==> config.mk <==
export PLATFORM = asap7
export DESIGN_NAME = johnson_decoder
export DESIGN_NICKNAME = d
export VERILOG_FILES = /design/src/rtl/johnson_decoder.sv
export SDC_FILE = /design/constraint.sdc
export NUM_CORES = 1
export LEC_CHECK = 0
export BUFFER_PORTS_ARGS = -buffer_cell BUFx2_ASAP7_75t_R
export CORE_UTILIZATION = 50
export CORNER = TC
export DETAILED_ROUTE_END_ITERATION = 16
export PLACE_DENSITY_LB_ADDON = 0.3
export REMOVE_ABC_BUFFERS = 1
export SYNTH_ARGS = -nofsm -noshare
export SYNTH_HDL_FRONTEND = slang
export SYNTH_SLANG_ARGS = --single-unit
==> constraint.sdc <==
# times in ps, capacitances in fF
create_clock -name clk -period 310 [get_ports clk]
set_input_delay 31 -clock clk [delete_from_list [all_inputs] [get_ports clk]]
set_output_delay 31 -clock clk [all_outputs]
set_load 1 [all_outputs]
==> src/rtl/johnson_decoder.sv <==
// Johnson code receiver: legality check, step-order tracking and binary phase decode with lock.
// Latency: every output is registered and appears 1 cycle after the in_valid sample.
// Backpressure: none. A sample is taken on every in_valid cycle; optional err_cnt under JOHNSON_DEC_ERRCNT_EN.
module johnson_decoder #(
    parameter int N        = 4,
    parameter int LOCK_CNT = 4,
    parameter int IW       = $clog2(2*N)
) (
    input  logic          clk,
    input  logic          rst,
    input  logic          in_valid,
    input  logic [N-1:0]  jin,
    output logic [IW-1:0] idx,
    output logic          idx_valid,
    output logic          illegal,
    output logic          seq_err,
    output logic          locked
`ifdef JOHNSON_DEC_ERRCNT_EN
    ,
    output logic [7:0]    err_cnt
`endif
);

    // PW holds values up to 2N; CW holds the step counter up to LOCK_CNT.
    localparam int PW = IW + 1;
    localparam int CW = $clog2(LOCK_CNT + 1);

    localparam logic [PW-1:0] TWO_N    = PW'(2 * N);
    localparam logic [IW-1:0] LAST_IDX = IW'(2 * N - 1);
    localparam logic [CW-1:0] LOCK_VAL = CW'(LOCK_CNT);

    typedef enum logic [1:0] {
        UNLOCKED = 2'd0,
        ACQUIRE  = 2'd1,
        LOCKED   = 2'd2
    } state_t;

    state_t        state_q, state_d;
    logic [CW-1:0] cnt_q, cnt_d;
    // The last legal index doubles as the visible idx: both update only on legal samples.
    logic [IW-1:0] idx_q, idx_d;
    logic          idx_valid_q, idx_valid_d;
    logic          illegal_q, illegal_d;
    logic          seq_err_q, seq_err_d;

    logic [PW-1:0] pop;
    logic [PW-1:0] n_trans;
    logic          legal;
    logic [IW-1:0] dec;
    logic [IW-1:0] succ_idx;
    logic          is_succ;
    logic          is_repeat;

    // Classify and decode the incoming code: a Johnson code has at most one bit transition.
    always_comb begin
        pop     = '0;
        n_trans = '0;
        for (int i = 0; i < N; i++) begin
            pop = pop + PW'(jin[i]);
        end
        for (int i = 0; i < N - 1; i++) begin
            n_trans = n_trans + PW'(jin[i] ^ jin[i+1]);
        end
        legal = (n_trans <= PW'(1));
        // Filling half counts ones upward; draining half (bit0 set) counts down from 2N.
        if (jin[0] == 1'b0) begin
            dec = IW'(pop);
        end else begin
            dec = IW'(TWO_N - pop);
        end
        succ_idx  = (idx_q == LAST_IDX) ? '0 : idx_q + IW'(1);
        is_succ   = (dec == succ_idx);
        is_repeat = (dec == idx_q);
    end

    // Lock FSM next-state and registered-pulse next values.
    always_comb begin
        state_d     = state_q;
        cnt_d       = cnt_q;
        idx_d       = idx_q;
        idx_valid_d = 1'b0;
        illegal_d   = 1'b0;
        seq_err_d   = 1'b0;
        if (in_valid) begin
            if (!legal) begin
                illegal_d = 1'b1;
                seq_err_d = (state_q == LOCKED);
                state_d   = UNLOCKED;
                cnt_d     = '0;
            end else begin
                idx_valid_d = 1'b1;
                idx_d       = dec;
                unique case (state_q)
                    UNLOCKED: begin
                        state_d = ACQUIRE;
                        cnt_d   = '0;
                    end
                    ACQUIRE: begin
                        if (is_succ) begin
                            if (cnt_q + CW'(1) == LOCK_VAL) begin
                                state_d = LOCKED;
                                cnt_d   = '0;
                            end else begin
                                cnt_d = cnt_q + CW'(1);
                            end
                        end else if (!is_repeat) begin
                            cnt_d = '0;
                        end
                    end
                    LOCKED: begin
                        if (!is_succ && !is_repeat) begin
                            seq_err_d = 1'b1;
                            state_d   = ACQUIRE;
                            cnt_d     = '0;
                        end
                    end
                    default: begin
                        state_d = UNLOCKED;
                        cnt_d   = '0;
                    end
                endcase
            end
        end
    end

    // State and output registers; reset wins over any sample in the same cycle.
    always_ff @(posedge clk) begin
        if (!rst) begin
            state_q     <= UNLOCKED;
            cnt_q       <= '0;
            idx_q       <= '0;
            idx_valid_q <= 1'b0;
            illegal_q   <= 1'b0;
            seq_err_q   <= 1'b0;
        end else begin
            state_q     <= state_d;
            cnt_q       <= cnt_d;
            idx_q       <= idx_d;
            idx_valid_q <= idx_valid_d;
            illegal_q   <= illegal_d;
            seq_err_q   <= seq_err_d;
        end
    end

`ifdef JOHNSON_DEC_ERRCNT_EN
    logic [7:0] err_cnt_q;

    // Saturating error count; one increment per erroring sample even if both pulses fire.
    always_ff @(posedge clk) begin
        if (!rst) begin
            err_cnt_q <= '0;
        end else if ((illegal_d || seq_err_d) && (err_cnt_q != 8'hFF)) begin
            err_cnt_q <= err_cnt_q + 8'd1;
        end
    end

    assign err_cnt = err_cnt_q;
`endif

    assign idx       = idx_q;
    assign idx_valid = idx_valid_q;
    assign illegal   = illegal_q;
    assign seq_err   = seq_err_q;
    assign locked    = (state_q == LOCKED);

endmodule
==> results of run 1 <==
## power by group through the flow
stage / clock network [mW] / logic [mW] / registers, mW
final: 0.0274 / 0.0459 / 0.0466
after global routing: 0.0294 / 0.0482 / 0.0467
after CTS: 0.0278 / 0.0461 / 0.0466
after detailed placement: 0 / 0.0460 / 0.0483
after global placement: 0 / 0.0456 / 0.0483
after floorplan: 0 / 0.0356 / 0.0483
## layer usage
metal / vias to the layer above / wire length [um] / part of all wire [%]
M1: 429 / - / -
M2: 525 / 81 / 37
M3: 41 / 112 / 52
M4: 8 / 14 / 6.5
M5: 0 / 9 / 4.1
M6: 0 / 0 / 0
M7: - / 0 / 0
## state kept, by name, summed over array words and instances, names as in the netlist
signal	cells
cnt_q	3
idx	3
state_q	2
idx_valid	1
illegal	1
seq_err	1
## placed cells by master, fill, tap and decap left out, types with 2 or more instances in the layout
cell type  netlist  layout
INVx1           17      17
BUFx2            2      17
AND2x2          13      13
DFFHQNx1        11      11
AND3x1           8       8
OA211x2          7       7
NOR2x1           6       6
NAND2x1          6       6
AO21x1           5       5
XOR2x2           4       4
OA21x2           4       4
AND4x1           4       4
AO31x2           3       3
OR3x1            3       3
XNOR2x2          2       2
AOI211x1         2       2
OAI21x1          2       2
OA31x2           2       2
## worst paths after layout
| kind | startpoint | to | slack (ps) |
|---|---|---|---|
| min reg2reg | state_q[0] | state_q[0] | 63 |
| min | in_valid | illegal | 18 |
| max | idx[1] | state_q[1] | 29 |
| max reg2reg | idx[1] | state_q[1] | 29 |
## layout make-up
cell class,instances,area (um^2),share of cell area [%]
repair buffers,15,1.18,7.25
clock buffers,4,0.292,1.79
multi-input cells,83,9.75,59.9
well taps,38,1.11,6.80
flip-flops and latches,11,3.21,19.7
inverters,17,0.744,4.57
## logic make-up (layout without fill, tap and decap cells)
family / count (synthesis) / after routing / synth area share, %
flip-flops: 11 / 11 / 22.1
adder cells (fa/ha/maj): 1 / 1 / 0.905
buffers and inverters: 24 / 36 / 10.6
AND/OR/NAND/NOR: 45 / 45 / 29.9
XOR/XNOR: 7 / 7 / 7.85
AO/OA/AOI/OAI: 30 / 30 / 28.7
## stage by stage
step                worst slack (ps)  power (mW)
floorplan                       28.8      0.0839
global placement                10.1      0.0939
detailed placement              6.74      0.0943
CTS                             28.9       0.121
global route                    19.9       0.124
finish                          29.4       0.120
## worst max-delay path, cell delays in order (launching register included)
cell,delay [ps]
DFFHQNx1,75
INVx1,23
AO221x1,34
OA21x2,23
OA31x2,28
AO21x2,31
AO21x1,27
OA211x2,32
==> results.yml, run 1 <==
run_status:
  status: "finished, final reports clean"
clocking:
  clock_path_buffers: 2
  cts-root-buf: "BUFx2"
  clk_pin_slew_ps: 22
  cts_hold_buf: 0
  cts_setup_buffers: 0
  cts.htree.levels: 1
  cts_resized: 0
  numCtsBuffers: 3
  clk-insertion-delay-late_ps: 40
  cts_tree: "built"
  clkSinkCount: 11
setup_path:
  worstSetupPathType: "reg -> reg"
  cp-start-kind: "flip-flop"
  critPathRequiredTime_ps: 346
  crit_fanout: 6
  worstSetupEndpointType: "flip-flop"
  r2r_cells: 7
  arrival_ps: 317
global_route:
  grt_start_max_net_pins: 14
  grt_busiest_layer: "M3"
  grt.m4_usage_pct: 1.36
  use_m3_pct: 12.3
  globalRoute.totalOverflow: 0
  grt_pass1_vias: 994
  grt_util_m2_pct: 11.3
  grtUsageTotal_pct: 5.71
  grt_pass1_wl_um: 392
placed_design:
  gp_congestion: 0.471
  hpwl_um: 183
  port_buffers: 13
  place_inst: 164
  place_area_um2: 16.0
timing:
  hold_slack_ps: 17.9
  rsz0062_at_grt: "false"
  hold_viol_final: 0
  finalCriticalPeriod_ps: 281
  period_share_pct: 90.5
  finalMaxSlewViolations: 0
  fin_tns_setup_ps: 0
  tightest_slew_ps: 57.7
  finalSetupViolations: 0
  timing.fmax_mhz: 3560
  finalClockSkew_ps: 2.49
  max_slew_margin_pct: 82.0
synthesis:
  yosys.cell_types.count: 33
  synth.most_common_cell: "INVx1"
  netlist_area_um2: 14.5
  ys_warn_count: 1
  synthCells: 118
  synth.avg_cell_area_um2: 0.123
  synth_top_area_cell: "DFFHQNx1"
  synth_top_area_share_pct: 22.1
  ys_async_sr_fraction_pct: 0
  ys_ff_latch: 11
  yosys-top-cells-count: "INVx1, AND2x2, DFFHQNx1, AND3x1, OA211x2"
  synth_area_leaders: "DFFHQNx1, AND2x2, OA211x2"
  synth_top_flop_cell: "DFFHQNx1"
  ys_seq_area_share_pct: 22.1
route:
  vias: 1003
  drt_iter0_drc: 33
  final_antenna_net_count: 0
  post-route-drc-count: 0
  wl_um: 217
  drt-wirelength-per-cell_um: 1.29
  drt_pass1_iterations: 2
  via_per_inst: 5.97
final_layout:
  postLayoutCoreUtil_pct: 59.4
  fin_nets: 138
  fillCellCount: 159
  final_area_um2: 16.3
  area_growth_pct: 12.4
  layout.cells.non_filler: 168
  n_antenna_cell: 0
  drive_above_1_share_pct: 46.9
floorplan:
  dieHeight_um: 7.38
  start_util_pct: 52.8
  core_area_um2: 27.4
  num_rows: 19
  die_area_um2: 54.5
  pin_count: 14
  die_w_um: 7.38
min_path:
  hold_path.class: "in -> reg"
  hold_depth: 2
pwr:
  switching_share_pct: 33.0
  p_per_area_nw_per_um2: 7360
  p_clk_share_pct: 22.8
  comb_power_share_pct: 38.3
  seqPwrFrac_pct: 38.9
  peakVddDrop_uv: 3600
  p_leak_nw: 12.9
  p_int_mw: 0.0803
  p_sw_mw: 0.0396
run:
  drv_cap: 0
(Power assumes the default switching activity.)
==> run 2: changes to the inputs <==
--- a/config.mk
+++ b/config.mk
@@ -9,7 +9,7 @@
 export CORE_UTILIZATION = 50
 export CORNER = TC
 export DETAILED_ROUTE_END_ITERATION = 16
-export PLACE_DENSITY_LB_ADDON = 0.3
+export PLACE_DENSITY = 0.82
 export REMOVE_ABC_BUFFERS = 1
 export SYNTH_ARGS = -nofsm -noshare
 export SYNTH_HDL_FRONTEND = slang
==> results.yml, run 2 (synthesis gave the netlist of run 1 again) <==
run_status:
  status: "finished, final reports clean"
timing:
  hold_viol_final: 0
  rsz0062_at_grt: "false"
  finalClockSkew_ps: 2.94
  timing.fmax_mhz: 3630
  max_slew_margin_pct: 83.1
  finalCriticalPeriod_ps: 275
  finalMaxSlewViolations: 0
  period_share_pct: 88.8
  hold_slack_ps: 17.4
  tightest_slew_ps: 54.0
  fin_tns_setup_ps: 0
  finalSetupViolations: 0
clocking:
  cts_tree: "built"
  clk-insertion-delay-late_ps: 40
  cts_resized: 0
  cts-root-buf: "BUFx2"
  clock_path_buffers: 2
  cts_hold_buf: 0
  clkSinkCount: 11
  cts.htree.levels: 1
  cts_setup_buffers: 0
  clk_pin_slew_ps: 22
  numCtsBuffers: 3
route:
  post-route-drc-count: 0
  vias: 1010
  drt-wirelength-per-cell_um: 1.37
  wl_um: 230
  drt_pass1_iterations: 3
  wl_m3_um: 125
  wl_m4_um: 15
  via_per_inst: 6.01
  drt_iter0_drc: 15
  final_antenna_net_count: 0
  wl_m2_um: 84
final_layout:
  layout.cells.non_filler: 168
  final_area_um2: 16.2
  drive_above_1_share_pct: 46.9
  n_antenna_cell: 0
  fin_nets: 138
  area_growth_pct: 12.0
  final_cell_mix: "INVx1, BUFx2, AND2x2"
global_route:
  grt_pass1_vias: 981
  grt_start_max_net_pins: 13
  globalRoute.totalOverflow: 0
  grt_pass1_wl_um: 404
  grtUsageTotal_pct: 5.83
setup_path:
  r2r_cells: 7
  regToRegSetupSlack_ps: 35
  arrival_ps: 310
  r2r-end: "state_q[1]"
  cp-start-kind: "flip-flop"
  slowest_stage: "DFFHQNx1"
  critPathRequiredTime_ps: 345
  crit_fanout: 4
  worstSetupPathType: "reg -> reg"
  worstReg2RegStart: "idx[1]"
  path_cells: "INVx1 > AO221x1 > OA21x2 > OA31x2 > AO21x2 > AO21x1 > OA211x2"
  worstSetupEndpointType: "flip-flop"
  max_stage_delay_ps: 69
run:
  drv_cap: 0
min_path:
  hold_depth: 2
  hold_path.startpoint: "in_valid"
  hold_path.class: "in -> reg"
  holdPathEnd: "seq_err"
floorplan:
  die_area_um2: 54.5
  num_rows: 19
  start_util_pct: 52.8
  core_area_um2: 27.4
  pin_count: 14
  dieHeight_um: 7.38
  die_w_um: 7.38
placed_design:
  gp_congestion: 0.470
  port_buffers: 13
  place_area_um2: 15.9
  hpwl_um: 197
  place_inst: 164
pwr:
  peakVddDrop_uv: 3450
  p_leak_nw: 12.8
  p_per_area_nw_per_um2: 7360
-- run 2: worst max-delay path, delay by kind of cell (launching register included) --
family | cells | cell delay [ps]
AO/OA/AOI/OAI | 6 | 178
buffers and inverters | 1 | 21
flip-flops | 1 | 69
-- run 2: cell type report --
class / instances / area (um^2)
inverter: 17 / 0.744
sequential: 11 / 3.21
clock buffer: 4 / 0.292
multi-input combinational: 83 / 9.75
tap: 38 / 1.11
fill: 142 / 11.2
timing repair buffer: 15 / 1.12
-- run 2: where the power goes --
part	internal [mW]	leakage (nW)	switching, mW
sequential	0.0447	2.45	0.00174
clock	0.0131	0.273	0.0138
combinational	0.0223	10.1	0.0238
total	0.0801	12.8	0.0394
-- run 2: worst max-delay path by stage --
stage | from | end | slack, ps | cells past startpoint
4_1_cts | idx[1] | state_q[1] | 34 | 7
3_5_place_dp | jin[2] | cnt_q[0] | 3 | 8
5_1_grt | idx[1] | state_q[1] | 26 | 7
6_report | idx[1] | state_q[1] | 35 | 7
3_3_place_gp | jin[2] | cnt_q[0] | 9 | 8
2_1_floorplan | idx[1] | cnt_q[0] | 29 | 7
-- run 2: layer usage --
metal  vias to the layer above  part of all wire, %  global-route usage, %
M5                           0                  2.2                   1.96
M6                           0                    0                      0
M4                           4                  6.5                   1.28
M2                         538                   37                   11.2
M1                         429                    -                      -
M3                          39                   54                   13.6
M7                           -                    0                      0
-- run 2: stage by stage --
step	util, %	power (mW)	setup slack (ps)
after floorplan	-	0.0839	28.8
after global placement	58.1	0.0936	8.94
after detailed placement	58.1	0.0942	3.44
after CTS	59.2	0.120	34.0
after global routing	59.2	0.123	26.4
final	59.2	0.119	34.7
==> run 3: changes to the inputs <==
--- a/config.mk
+++ b/config.mk
@@ -9,7 +9,7 @@
 export CORE_UTILIZATION = 50
 export CORNER = TC
 export DETAILED_ROUTE_END_ITERATION = 16
-export PLACE_DENSITY = 0.82
+export PLACE_DENSITY = 0.85
 export REMOVE_ABC_BUFFERS = 1
 export SYNTH_ARGS = -nofsm -noshare
 export SYNTH_HDL_FRONTEND = slang
==> constraint.sdc (replaced) <==
# times in ps, capacitances in fF
create_clock -name clk -period 240 [get_ports clk]
set_input_delay 24 -clock clk [delete_from_list [all_inputs] [get_ports clk]]
set_output_delay 24 -clock clk [all_outputs]
set_load 1 [all_outputs]
==> results.yml, run 3 (synthesis gave the netlist of run 1 again) <==
run_status:
  status: "finished, violations left"
  violations: "negative setup slack"
route:
  wl_m4_um: 12
  drt_iter0_drc: 26
  vias: 1051
  wl_m3_um: 129
  final_antenna_net_count: 0
  wl_m2_um: 92
  via_per_inst: 5.81
  drt_pass1_iterations: 2
  drt-wirelength-per-cell_um: 1.34
  post-route-drc-count: 0
  wl_um: 243
min_path:
  hold_path.class: "in -> reg"
timing:
  hold_viol_final: 0
  tightest_slew_ps: 51.5
  hold_slack_ps: 9.52
  finalSetupViolations: 6
  finalMaxSlewViolations: 0
  finalClockSkew_ps: 3.46
  max_slew_margin_pct: 83.9
  period_share_pct: 112
  timing.fmax_mhz: 3710
  rsz0062_at_grt: "true"
  setup_slack_ps: -29.5
  finalCriticalPeriod_ps: 270
global_route:
  grt_pass1_wl_um: 430
  grt_start_max_net_pins: 13
  globalRoute.totalOverflow: 0
  grt_pass1_vias: 1036
  grtUsageTotal_pct: 6.18
setup_path:
  worstSetupPathType: "reg -> reg"
  cp-start-kind: "flip-flop"
  crit_fanout: 8
  slowest_stage: "DFFHQNx1"
  path_cells: "BUFx6f > INVx2 > AO221x1 > OA21x2 > OA31x2 > AO21x2 > AO21x1 > OA211x2"
  worstSetupEndpointType: "flip-flop"
  arrival_ps: 305
  critPathRequiredTime_ps: 276
  cp_num_buf_inv: 2
  cpLargestDelayFamily: "compound AO/OA/AOI/OAI gates"
  max_stage_delay_ps: 56
final_layout:
  fillCellCount: 148
  drive_above_1_share_pct: 54.5
  final_cell_mix: "BUFx2, INVx1, AND2x2, BUFx3, DFFHQNx1"
  fin_nets: 151
  multi_input_area_um2: 9.93
  n_antenna_cell: 0
  final_common_cell: "BUFx2"
  seqCellArea_um2: 3.21
  area_growth_pct: 22.9
clocking:
  cts-root-buf: "BUFx2"
  cts.htree.levels: 1
  numCtsBuffers: 3
  cts_hold_buf: 0
  clock_path_buffers: 2
  clk_pin_slew_ps: 23
  clkSinkCount: 11
  clk-insertion-delay-late_ps: 41
  cts_tree: "built"
placed_design:
  hpwl_um: 207
  gp_congestion: 0.482
  pre_cts_ws_ps: -52.1
  port_buffers: 13
run:
  drv_cap: 0
floorplan:
  die_area_um2: 54.5
  die_w_um: 7.38
  core_area_um2: 27.4
  dieHeight_um: 7.38
  num_rows: 19
  pin_count: 14
  start_util_pct: 52.8
pwr:
  p_per_area_nw_per_um2: 9980
  peakVddDrop_uv: 4620
  p_leak_nw: 15.1
==> run 3: changes by cell type in the layout (fill, tap and decap cells not counted), sizes merged <==
cell and change:
BUF +13
==> run 3: per-stage QoR <==
step	TNS [ps]	power (mW)	instances	area, um^2	utilization [%]
final	-144	0.178	181	17.8	65.0
after global routing	-170	0.183	181	17.8	65.0
after CTS	-140	0.178	180	17.7	64.6
after detailed placement	-294	0.129	176	17.1	62.4
after global placement	-267	0.128	176	17.1	62.4
after floorplan	-231	0.108	111	13.7	-
==> run 3: worst paths after layout <==
check | from | slack, ps | endpoint | depth (start not counted)
setup reg to reg | idx[1] | -30 | state_q[1] | 8
hold reg to reg | state_q[0] | 64 | state_q[0] | 1
setup / recovery | idx[1] | -30 | state_q[1] | 8
hold / removal | in_valid | 10 | illegal | 2
==> run 3: per-layer routing <==
metal	up-vias	GRT usage [%]	share of wire, %
M7	-	0	0
M6	0	0	0
M5	0	2.77	3.3
M4	7	1.28	4.9
M3	28	13.6	53
M2	561	12.2	38
M1	455	-	-
==> run 3: final cells by class <==
type                    count  area share, %
well taps                  38           6.22
inverters                  17           4.34
flip-flops and latches     11           18.0
clock buffers               4           2.37
multi-input cells          83           55.7
repair buffers             28           13.3
==> run 3: power by group <==
group	switching [mW]	internal, mW	leakage (nW)
clock network	0.0191	0.0302	0.512
registers	0.00221	0.0577	2.45
logic	0.0333	0.0354	12.2
total	0.0546	0.123	15.1
==> run 3: repair_timing <==
action,4_1_cts,5_1_grt
setup buffers,0,1
pin swaps,3,0
setup endpoints to repair,6,6
gates resized for setup,3,1
==> run 3: worst register-to-register path: stages, from the launching register on <==
cell,delay [ps]
DFFHQNx1,56
BUFx6f,24
INVx2,11
AO221x1,30
OA21x2,23
OA31x2,28
AO21x2,31
AO21x1,27
OA211x2,32
